**src/rtl/seg_display_mux.sv**
```systemverilog
// Four-digit multiplexed seven-segment driver: latches BCD digits and decimal points,
// then scans them onto a shared active-low segment bus with active-low anodes.
module seg_display_mux #(
  parameter int unsigned REFRESH_DIV   = 50000,
  parameter bit          BLANK_LEADING = 1'b1
) (
  input  logic        clk,
  input  logic        rst,
  input  logic        load,
  input  logic [15:0] digits_in,
  input  logic [3:0]  dp_in,
  input  logic        en,
  output logic [6:0]  y,
  output logic        dp,
  output logic [3:0]  control
);

  localparam int unsigned CNT_W = $clog2(REFRESH_DIV);
  localparam logic [CNT_W-1:0] CNT_MAX = CNT_W'(REFRESH_DIV - 1);
  localparam logic [6:0] SEG_OFF = 7'b1111111;

  logic [CNT_W-1:0] cnt;
  logic [1:0]       idx;
  logic [3:0]       digit_reg [4];
  logic [3:0]       dp_reg;

  logic       tick_c;
  logic [3:0] cur_digit_c;
  logic       blank_c;
  logic [6:0] glyph_c;
  logic [3:0] anode_c;

  // Slot decode: selected digit, leading-zero blanking, glyph and anode
  always_comb begin
    tick_c      = (cnt == CNT_MAX);
    cur_digit_c = digit_reg[idx];
    blank_c     = 1'b0;
    glyph_c     = 7'b0111111;
    anode_c     = 4'b1111;

    unique case (idx)
      2'd0: blank_c = 1'b0;
      2'd1: blank_c = (digit_reg[3] == 4'd0) && (digit_reg[2] == 4'd0) && (digit_reg[1] == 4'd0);
      2'd2: blank_c = (digit_reg[3] == 4'd0) && (digit_reg[2] == 4'd0);
      2'd3: blank_c = (digit_reg[3] == 4'd0);
      default: blank_c = 1'b0;
    endcase
    blank_c = blank_c && BLANK_LEADING;

    case (cur_digit_c)
      4'd0: glyph_c = 7'b1000000;
      4'd1: glyph_c = 7'b1111001;
      4'd2: glyph_c = 7'b0100100;
      4'd3: glyph_c = 7'b0110000;
      4'd4: glyph_c = 7'b0011001;
      4'd5: glyph_c = 7'b0010010;
      4'd6: glyph_c = 7'b0000010;
      4'd7: glyph_c = 7'b1111000;
      4'd8: glyph_c = 7'b0000000;
      4'd9: glyph_c = 7'b0011000;
      default: glyph_c = 7'b0111111;
    endcase

    unique case (idx)
      2'd0: anode_c = 4'b1110;
      2'd1: anode_c = 4'b1101;
      2'd2: anode_c = 4'b1011;
      2'd3: anode_c = 4'b0111;
      default: anode_c = 4'b1111;
    endcase
  end

  // Prescaler, slot index, digit latch and registered display outputs
  always_ff @(posedge clk) begin
    if (rst) begin
      cnt     <= '0;
      idx     <= '0;
      for (int i = 0; i < 4; i++) digit_reg[i] <= '0;
      dp_reg  <= '0;
      y       <= SEG_OFF;
      dp      <= 1'b1;
      control <= 4'b1111;
    end else begin
      cnt <= tick_c ? '0 : cnt + CNT_W'(1);
      if (tick_c) idx <= idx + 2'd1;
      if (load) begin
        for (int i = 0; i < 4; i++) digit_reg[i] <= digits_in[i*4 +: 4];
        dp_reg <= dp_in;
      end
      if (en) begin
        control <= anode_c;
        y       <= blank_c ? SEG_OFF : glyph_c;
        dp      <= ~dp_reg[idx];
      end else begin
        control <= 4'b1111;
        y       <= SEG_OFF;
        dp      <= 1'b1;
      end
    end
  end

endmodule

```
**config.mk**
```make
export PLATFORM = ihp-sg13g2
export DESIGN_NAME = seg_display_mux
export DESIGN_NICKNAME = d
export VERILOG_FILES = /design/src/rtl/seg_display_mux.sv
export SDC_FILE = /design/constraint.sdc
export NUM_CORES = 1
export LEC_CHECK = 0
export ABC_CLOCK_PERIOD_IN_PS = 1400
export BUFFER_PORTS_ARGS = -buffer_cell sg13g2_buf_2
export CORE_MARGIN = 20
export CORE_UTILIZATION = 40
export DETAILED_ROUTE_END_ITERATION = 8
export PLACE_DENSITY_LB_ADDON = 0.3
export SYNTH_ARGS = -nofsm -noshare
export SYNTH_HDL_FRONTEND = slang
export SYNTH_SLANG_ARGS = --single-unit
```
**constraint.sdc**
```tcl
create_clock -name clk -period 1.4 [get_ports clk]
set_clock_uncertainty 0.1 [all_clocks]
set_input_delay 0 -clock clk [delete_from_list [all_inputs] [get_ports clk]]
set_output_delay 0 -clock clk [all_outputs]
set_load 0.02 [all_outputs]
```
==> results of run 1 <==
-- stage by stage --
stage | power (W) | setup slack (ps) | cells | instance area (um2) | util
floorplan | 0.002172 | 231.5 | 293 | 4821 | -
global placement | 0.002225 | 130.6 | 330 | 5109 | 0.4762
detailed placement | 0.002228 | 103.3 | 330 | 5109 | 0.4762
CTS | 0.002824 | 87.74 | 368 | 5670 | 0.5285
global route | 0.002898 | 13.31 | 368 | 5672 | 0.5287
finish | 0.002799 | 100.9 | 368 | 5672 | 0.5287
-- power breakdown --
part / internal (W) / switching (W) / total [W]
Combinational: 0.000108 / 0.0000951 / 0.000203
Clock: 0.000246 / 0.000307 / 0.000553
Sequential: 0.00202 / 0.0000204 / 0.00204
Total: 0.00238 / 0.000423 / 0.00280
-- cells by family (layout without fill, tap and decap cells) --
family,count (synthesis),in the layout
flops,52,52
xor+xnor,17,17
simple gates,111,111
mux,5,5
buf+inv,21,96
other cells,1,52
compound gates,35,35
-- tightest hold or removal path, stage by stage --
cell and delay (ps):
buf_2 90, buf_1 130, nand2_1 50, a21oi_1 50
-- synthesized netlist by cell type (all sizes together) (2+ instances only) --
| master | instances |
|---|---|
| nor3 | 3 |
| buf | 13 |
| or2 | 2 |
| nand2b | 24 |
| mux4 | 5 |
| xnor2 | 12 |
| a21oi | 27 |
| nand4 | 4 |
| o21ai | 8 |
| nand2 | 34 |
| dfrbpq | 52 |
| inv | 8 |
| nor4 | 7 |
| nand3 | 6 |
| xor2 | 5 |
| nor2 | 25 |
-- routing by layer --
layer / GRT usage / part of all wire / up-vias
Metal2: 0.1180 / 0.54 / 805
Metal5: 0 / 0 / -
Metal1: - / - / 1048
Metal3: 0.07306 / 0.45 / 10
Metal4: 0 / 0.0052 / 0
-- layout make-up --
type	count	share of cell area
timing repair buffer	75	0.1475
clock buffer	9	0.02303
multi-input combinational	168	0.3023
sequential	52	0.4491
inverter	8	0.007678
tie	52	0.06654
clock inverter	4	0.003839
-- path summary, 6_finish.rpt --
check,endpoint,slack [ps]
min reg2reg,digit_reg[0][1],210
min,digit_reg[3][3],20
max,cnt[15],100
max reg2reg,cnt[15],100
-- repair_timing --
item | CTS | global route
gates resized for setup | 0 | 1
endpoints found under the hold margin | 28 | 0
hold buffers | 25 | 0
endpoints found under the setup margin | 0 | 3
==> flow_metrics.env, run 1 <==
export IMPL_synth_cell_types=27
export IMPL_drive_gt1_frac=0.1304
export IMPL_grt_overflow=0
export IMPL_wl_metal4_um=35
export IMPL_cts_tree="done"
export IMPL_peakVddDrop_v=0.004395
export IMPL_cts_setup_buffers=0
export IMPL_critPathKind="register to register"
export IMPL_clock_fmax_mhz=769.7
export IMPL_dpl_hpwl_mm=4.927
export IMPL_port_buffers=35
export IMPL_synth_xor_area_frac=0.05544
export IMPL_wl_per_cell_um=18.38
export IMPL_worstHoldPathType="input pin to register"
export IMPL_cp_max_fo=8
export IMPL_regArea_um2=2547
export IMPL_grtUsageTotal=0.04638
export IMPL_drv_fanout=0
export IMPL_cts_buffers=9
export IMPL_viasPerCell=5.063
export IMPL_nNetsFinal=390
export IMPL_syn_to_final_growth_pct=27.44
export IMPL_antenna_cells=0
export IMPL_synth_area_leaders="dfrbpq_1, nand2_1, a21oi_1, nand2b_1, mux4_1"
export IMPL_design_core_area_um2=10730
export IMPL_synth_comb_area_leader="simple AND/OR/NAND/NOR gates"
export IMPL_path_cells="and4_2 -> nand4_1 -> buf_1 -> nor4_2 -> xnor2_1 -> nor2_1"
export IMPL_drc=0
export IMPL_insertion_delay_ps=230
export IMPL_mostFrequentLayoutCells="dfrbpq_1, tiehi, buf_2"
export IMPL_setup_viol=0
export IMPL_io_pins=36
export IMPL_grt_pass1_wl_mm=11.43
export IMPL_min_period_ps=1299
export IMPL_path_depth=6
export IMPL_fill_cells=612
export IMPL_synth_compound_area_frac=0.07134
export IMPL_yosys_warnings=1
export IMPL_p_leak_nw=340.6
export IMPL_dr_wl_metal3_mm=3.046
export IMPL_crit_buf_inv=1
export IMPL_worstSetupStartpoint="cnt[0]"
export IMPL_endpoint_kind="register"
export IMPL_placementRows=27
export IMPL_tightest_slew_ps=280.3
export IMPL_synthFlopType="dfrbpq_1"
export IMPL_antenna_found_initial=0
export IMPL_drtPass1Iterations=4
export IMPL_synth_simple_area_share=0.2157
export IMPL_yosysTopAreaCellShare=0.5724
export IMPL_netlist_instances=242
export IMPL_worstPathArrival_ps=1320
export IMPL_slew_headroom=0.8882
export IMPL_cts_max_path_buffers=2
export IMPL_min_path_cells=4
export IMPL_cpLargestDelayFamily="simple AND/OR/NAND/NOR gates"
export IMPL_yosysTopAreaCell="dfrbpq_1"
export IMPL_reg2reg_depth=6
export IMPL_synth_area_mux_share=0.04280
export IMPL_final_setup_tns_ps=0
export IMPL_cp_start_kind="register"
export IMPL_cts_sinks=52
export IMPL_routed_wl_mm=6.764
export IMPL_path_clk_slew_ps=50
export IMPL_drv_cap=0
export IMPL_num_vias=1863
export IMPL_globalplace_congestion=0.4985
export IMPL_min_delay_start="load"
export IMPL_crit_slowest_cell="dfrbpq_1"
export IMPL_wl_metal2_mm=3.681
export IMPL_maxSlewViolCount=0
export IMPL_finalHoldViolations=0
export IMPL_outcome="complete, no violations"
export IMPL_taps=0
export IMPL_yosysSeqAreaShare=0.5724
export IMPL_netlist_area_um2=4451
export IMPL_multi_input_area_um2=1715
export IMPL_start_util=0.4148
export IMPL_grt_max_degree=9
export IMPL_die_y_um=145.5
export IMPL_first_iter_violations=78
export IMPL_worstPathRequired_ps=1420
export IMPL_htree_levels=3
export IMPL_die_area_um2=21170
export IMPL_rsz0062_at_grt="false"
export IMPL_clockRootBuffer="buf_4"
export IMPL_worstReg2RegStart="cnt[0]"
export IMPL_drtAntennaViolNets=0
export IMPL_slowest_delay_ps=240
export IMPL_power_per_cell_area_nw_per_um2=493.6
export IMPL_fin_hold_ws_ps=20.77
export IMPL_grt_pass1_vias=2003
export IMPL_synth_area_per_cell_um2=18.39
export IMPL_die_w_um=145.5
export IMPL_period_share=0.9280
export IMPL_yosys_register_bits=52
Power figures use the tool's default switching activity.
==> inputs of run 2 (changes only) <==
--- a/config.mk
+++ b/config.mk
@@ -6,11 +6,12 @@
 export NUM_CORES = 1
 export LEC_CHECK = 0
 export ABC_CLOCK_PERIOD_IN_PS = 1400
-export BUFFER_PORTS_ARGS = -buffer_cell sg13g2_buf_2
+export BUFFER_PORTS_ARGS = -buffer_cell sg13g2_buf_4
 export CORE_MARGIN = 20
 export CORE_UTILIZATION = 40
 export DETAILED_ROUTE_END_ITERATION = 8
 export PLACE_DENSITY_LB_ADDON = 0.3
+export REMOVE_ABC_BUFFERS = 1
 export SYNTH_ARGS = -nofsm -noshare
 export SYNTH_HDL_FRONTEND = slang
 export SYNTH_SLANG_ARGS = --single-unit
==> flow_metrics.env, run 2 (synthesized netlist as in run 1, its figures left out) <==
export IMPL_path_clk_slew_ps=50
export IMPL_cp_max_fo=8
export IMPL_regArea_um2=2547
export IMPL_drc=0
export IMPL_cts_max_path_buffers=2
export IMPL_worstHoldPathType="input pin to register"
export IMPL_violations="hold timing"
export IMPL_drive_gt1_frac=0.1243
export IMPL_reg2reg_depth=6
export IMPL_worstReg2RegStart="cnt[0]"
export IMPL_period_share=0.9332
export IMPL_io_pins=36
export IMPL_min_period_ps=1306
export IMPL_dpl_hpwl_mm=5.206
export IMPL_grt_pass1_vias=1998
export IMPL_drv_cap=0
export IMPL_fin_hold_ws_ps=-2.176
export IMPL_worstPathRequired_ps=1420
export IMPL_fill_cells=589
export IMPL_placementRows=27
export IMPL_finalHoldViolations=1
export IMPL_grt_overflow=0
export IMPL_wl_per_cell_um=19.02
export IMPL_maxSlewViolCount=0
export IMPL_grt_max_degree=9
export IMPL_outcome="finished, violations left"
export IMPL_start_util=0.4148
export IMPL_drtAntennaViolNets=0
export IMPL_worstPathArrival_ps=1330
export IMPL_drtPass1Iterations=4
export IMPL_die_w_um=145.5
export IMPL_design_core_area_um2=10730
export IMPL_die_area_um2=21170
export IMPL_grtUsageTotal=0.04854
export IMPL_p_leak_nw=327.6
export IMPL_clockRootBuffer="buf_4"
export IMPL_slew_headroom=0.8882
export IMPL_dpl_cell_area_um2=5300
export IMPL_mostFrequentLayoutCells="dfrbpq_1, tiehi, buf_4"
export IMPL_cts_buffers=9
export IMPL_drv_fanout=0
export IMPL_routed_wl_mm=7.188
export IMPL_cp_start_kind="register"
export IMPL_clock_fmax_mhz=765.4
export IMPL_viasPerCell=5.003
export IMPL_power_per_cell_area_nw_per_um2=472.6
export IMPL_multi_input_area_um2=1715
export IMPL_nNetsFinal=400
export IMPL_port_buffers=35
export IMPL_antenna_cells=0
export IMPL_total_power_w=0.002847
export IMPL_endpoint_kind="register"
export IMPL_min_delay_start="load"
export IMPL_holdPathEnd="digit_reg[1][1]"
export IMPL_die_y_um=145.5
export IMPL_globalplace_congestion=0.4980
export IMPL_setup_viol=0
export IMPL_antenna_found_initial=0
export IMPL_num_vias=1891
export IMPL_tightest_slew_ps=280.3
export IMPL_cts_sinks=52
export IMPL_grt_pass1_wl_mm=11.74
export IMPL_min_path_cells=4
export IMPL_final_area_um2=6024
export IMPL_r2r_slack_ps=90
export IMPL_rsz0062_at_grt="false"
export IMPL_critPathKind="register to register"
export IMPL_syn_to_final_growth_pct=35.34
export IMPL_insertion_delay_ps=240
export IMPL_cts_tree="done"
export IMPL_first_iter_violations=123
export IMPL_htree_levels=3
export IMPL_peakVddDrop_v=0.004049
export IMPL_worst_r2r_endpoint="cnt[15]"
export IMPL_final_setup_tns_ps=0
export IMPL_taps=0
run 2: layout make-up:
class / count / area share
multi-input cells: 168 / 0.2846
clock buffers: 9 / 0.02169
repair buffers: 85 / 0.1973
flip-flops and latches: 52 / 0.4229
tie cells: 52 / 0.06265
inverters: 8 / 0.007229
clock inverters: 4 / 0.003614
run 2: worst max-delay path, cell delays in order, from the launching register on:
cell and delay [ps]:
dfrbpq_1 240, and4_2 240, nand4_1 120, buf_1 170, nor4_2 170, xnor2_1 120, nor2_1 40
run 2: report_power, final:
| part | switching [W] | internal (W) |
|---|---|---|
| Clock | 0.000315 | 0.000246 |
| Combinational | 0.0000998 | 0.000142 |
| Sequential | 0.0000213 | 0.00202 |
| Total | 0.000436 | 0.00241 |
run 2: worst max-delay path by stage:
stage	from	endpoint	slack [ps]	cells past startpoint
after floorplan	cnt[0]	cnt[15]	70	5
after global placement	cnt[0]	cnt[15]	130	6
after detailed placement	cnt[0]	cnt[15]	90	6
after CTS	cnt[0]	cnt[15]	80	6
after global routing	cnt[0]	cnt[13]	3	6
final	cnt[0]	cnt[15]	90	6
run 2: layer usage:
layer | GRT usage | vias to the layer above | routed length, um
Metal1 | - | 1074 | -
Metal2 | 0.1282 | 810 | 4090
Metal3 | 0.07289 | 7 | 3049
Metal4 | 0 | 0 | 48
Metal5 | 0 | - | 0
run 2: repair_timing:
action / CTS / global route
setup buffers: 0 / 0
hold endpoints to repair: 29 / 0
hold buffers: 35 / 0
gates resized for setup: 0 / 0
run 2: per-stage QoR:
step | instances | utilization | worst slack, ps
2_1_floorplan | 280 | - | 71.76
3_3_place_gp | 330 | 0.4940 | 132.1
3_5_place_dp | 330 | 0.4940 | 92.89
4_1_cts | 378 | 0.5615 | 83.98
5_1_grt | 378 | 0.5615 | 2.691
6_report | 378 | 0.5615 | 93.51
==> inputs of run 3 (changes only) <==
--- a/config.mk
+++ b/config.mk
@@ -5,7 +5,8 @@
 export SDC_FILE = /design/constraint.sdc
 export NUM_CORES = 1
 export LEC_CHECK = 0
-export ABC_CLOCK_PERIOD_IN_PS = 1400
+export ABC_AREA = 1
+export ABC_CLOCK_PERIOD_IN_PS = 1200
 export BUFFER_PORTS_ARGS = -buffer_cell sg13g2_buf_4
 export CORE_MARGIN = 20
 export CORE_UTILIZATION = 40
==> constraint.sdc (replaced) <==
create_clock -name clk -period 1.2 [get_ports clk]
set_clock_uncertainty 0.1 [all_clocks]
set_input_delay 0 -clock clk [delete_from_list [all_inputs] [get_ports clk]]
set_output_delay 0 -clock clk [all_outputs]
set_load 0.02 [all_outputs]
==> flow_metrics.env, run 3 <==
export IMPL_wl_per_cell_um=17.53
export IMPL_maxSlewViolCount=0
export IMPL_fin_ws_ps=-212.5
export IMPL_first_iter_violations=104
export IMPL_endpoint_kind="register"
export IMPL_cp_start_kind="register"
export IMPL_path_cells="inv_2 -> nor3_2 -> nand4_1 -> nor3_2 -> nand3_1 -> nor3_2 -> nand2_2 -> nand2b_2 -> nor2b_2"
export IMPL_slowest_delay_ps=200
export IMPL_die_area_um2=20860
export IMPL_clock_fmax_mhz=708.0
export IMPL_placementRows=26
export IMPL_critPathKind="register to register"
export IMPL_yosys_register_bits=52
export IMPL_dpl_cell_area_um2=5423
export IMPL_die_w_um=144.4
export IMPL_nNetsFinal=465
export IMPL_yosysTopAreaCell="dfrbpq_1"
export IMPL_worstPathArrival_ps=1430
export IMPL_syn_to_final_growth_pct=42.64
export IMPL_drc=0
export IMPL_clockRootBuffer="buf_4"
export IMPL_peakVddDrop_v=0.01006
export IMPL_mostFrequentLayoutCells="tiehi, inv_1, dfrbpq_1"
export IMPL_tightest_slew_ps=187.5
export IMPL_drv_cap=0
export IMPL_routed_wl_mm=7.765
export IMPL_finalHoldViolations=0
export IMPL_rsz0062_at_grt="true"
export IMPL_drtAntennaViolNets=0
export IMPL_worstHoldPathType="input pin to register"
export IMPL_yosysSeqAreaShare=0.5840
export IMPL_grt_max_degree=9
export IMPL_synth_comb_area_leader="simple AND/OR/NAND/NOR gates"
export IMPL_power_per_cell_area_nw_per_um2=527.8
export IMPL_design_core_area_um2=10240
export IMPL_period_share=1.177
export IMPL_crit_slowest_cell="dfrbpq_1"
export IMPL_pre_cts_slack_ps=-83.48
export IMPL_synth_xor_area_frac=0
export IMPL_fill_cells=551
export IMPL_netlist_instances=283
export IMPL_cts_max_path_buffers=2
export IMPL_die_y_um=144.4
export IMPL_yosys_warnings=1
export IMPL_dpl_cell_count=394
export IMPL_outcome="finished, violations left"
export IMPL_insertion_delay_ps=230
export IMPL_synth_compound_area_frac=0.1015
export IMPL_cts_buffers=9
export IMPL_fin_cells=443
export IMPL_worstPathRequired_ps=1220
export IMPL_drive_gt1_frac=0.2235
export IMPL_taps=0
export IMPL_slew_headroom=0.9252
export IMPL_io_pins=36
export IMPL_final_area_um2=6222
export IMPL_grt_pass1_vias=2228
export IMPL_synth_area_mux_share=0
export IMPL_cp_max_fo=4
export IMPL_synth_area_leaders="dfrbpq_1, nand2_1, inv_1, o21ai_1, nor2_1"
export IMPL_globalplace_congestion=0.5005
export IMPL_path_clk_slew_ps=50
export IMPL_synth_most_common_cell="inv_1"
export IMPL_final_common_cell="tiehi"
export IMPL_viasPerCell=4.869
export IMPL_start_util=0.4261
export IMPL_num_vias=2157
export IMPL_port_buffers=35
export IMPL_grtUsageTotal=0.04998
export IMPL_worst_path_most_repeated_cell="nor3_2"
export IMPL_setup_viol=8
export IMPL_synth_cell_types=22
export IMPL_synth_commonest_cells="inv_1, dfrbpq_1, nand2_1"
export IMPL_cts_tree="done"
export IMPL_p_leak_nw=286.7
export IMPL_grt_overflow=0
export IMPL_wl_metal4_um=108
export IMPL_synthFlopType="dfrbpq_1"
export IMPL_grt_pass1_wl_mm=12.21
export IMPL_antenna_cells=0
export IMPL_violations="setup timing"
export IMPL_wl_metal2_mm=4.337
export IMPL_min_period_ps=1413
export IMPL_synth_simple_area_share=0.2342
export IMPL_total_power_w=0.003284
export IMPL_htree_levels=3
export IMPL_netlist_area_um2=4362
export IMPL_drv_fanout=0
export IMPL_antenna_found_initial=0
export IMPL_synth_area_per_cell_um2=15.41
export IMPL_cts_sinks=52
export IMPL_drtPass1Iterations=4
export IMPL_dr_wl_metal3_mm=3.318
export IMPL_dpl_hpwl_mm=5.679
export IMPL_yosysTopAreaCellShare=0.5840
[run 3: changes by cell type after synthesis, moves of 11 or more]
cell	previous run	this run
inv_1	8	55
xnor2_1	12	0
nand2b_1	24	3
o21ai_1	8	29
nor3_1	3	14
a21oi_1	27	16
nand2_1	34	52
[run 3: area by class of cell]
| cell class | count | area, um2 | share of cell area |
|---|---|---|---|
| multi-input cells | 169 | 1579 | 0.2537 |
| flip-flops and latches | 52 | 2553 | 0.4103 |
| clock buffers | 9 | 130.6 | 0.02100 |
| tie cells | 52 | 377.4 | 0.06066 |
| clock inverters | 4 | 21.77 | 0.003500 |
| inverters | 55 | 317.5 | 0.05104 |
| repair buffers | 102 | 1243 | 0.1998 |
[run 3: kinds of logic (layout without fill, tap and decap cells)]
logic type,Yosys count,in the layout
buf+inv,61,170
compound gates,48,48
other cells,1,52
flops,52,52
simple gates,121,121
[run 3: worst max-delay path, delay by kind of cell, from the launching register on]
kind | cells | cell delay, ps
flops | 1 | 200
buf+inv | 1 | 40
simple gates | 8 | 940
[run 3: per-layer routing]
layer / vias to the layer above / track usage / share of wire
Metal5: - / 0 / 0
Metal4: 0 / 0 / 0.014
Metal3: 25 / 0.07829 / 0.43
Metal2: 925 / 0.1276 / 0.56
Metal1: 1207 / - / -
[run 3: worst paths after layout]
check             startpoint         to  slack, ps  cells after the start
setup reg to reg      cnt[2]    cnt[15]       -210                      9
hold reg to reg    dp_reg[2]  dp_reg[2]        190                      2
hold / removal           rst     cnt[3]        190                      3
setup / recovery      cnt[2]    cnt[15]       -210                      9
[run 3: what timing repair did]
item                       CTS  global route
hold buffers                23             0
resized for setup            6            44
setup endpoints to repair    5            24
setup buffers                5            15
pin swaps                    1            16
hold endpoints to repair    34             0
[run 3: per-stage QoR]
step | util | hold slack (ps) | TNS [ps]
after detailed placement | 0.5298 | 59.78 | -154.5
after global placement | 0.5298 | 58.26 | -53.25
after global routing | 0.6078 | 191.8 | -1830
after floorplan | - | -41.28 | -499.9
after CTS | 0.5856 | 182.0 | -206.1
final | 0.6078 | 194.9 | -853.0
[run 3: where the power goes]
part | internal (W) | total, W | switching (W)
registers | 0.00236 | 0.00238 | 0.0000195
logic | 0.000135 | 0.000255 | 0.000120
clock network | 0.000287 | 0.000647 | 0.000360
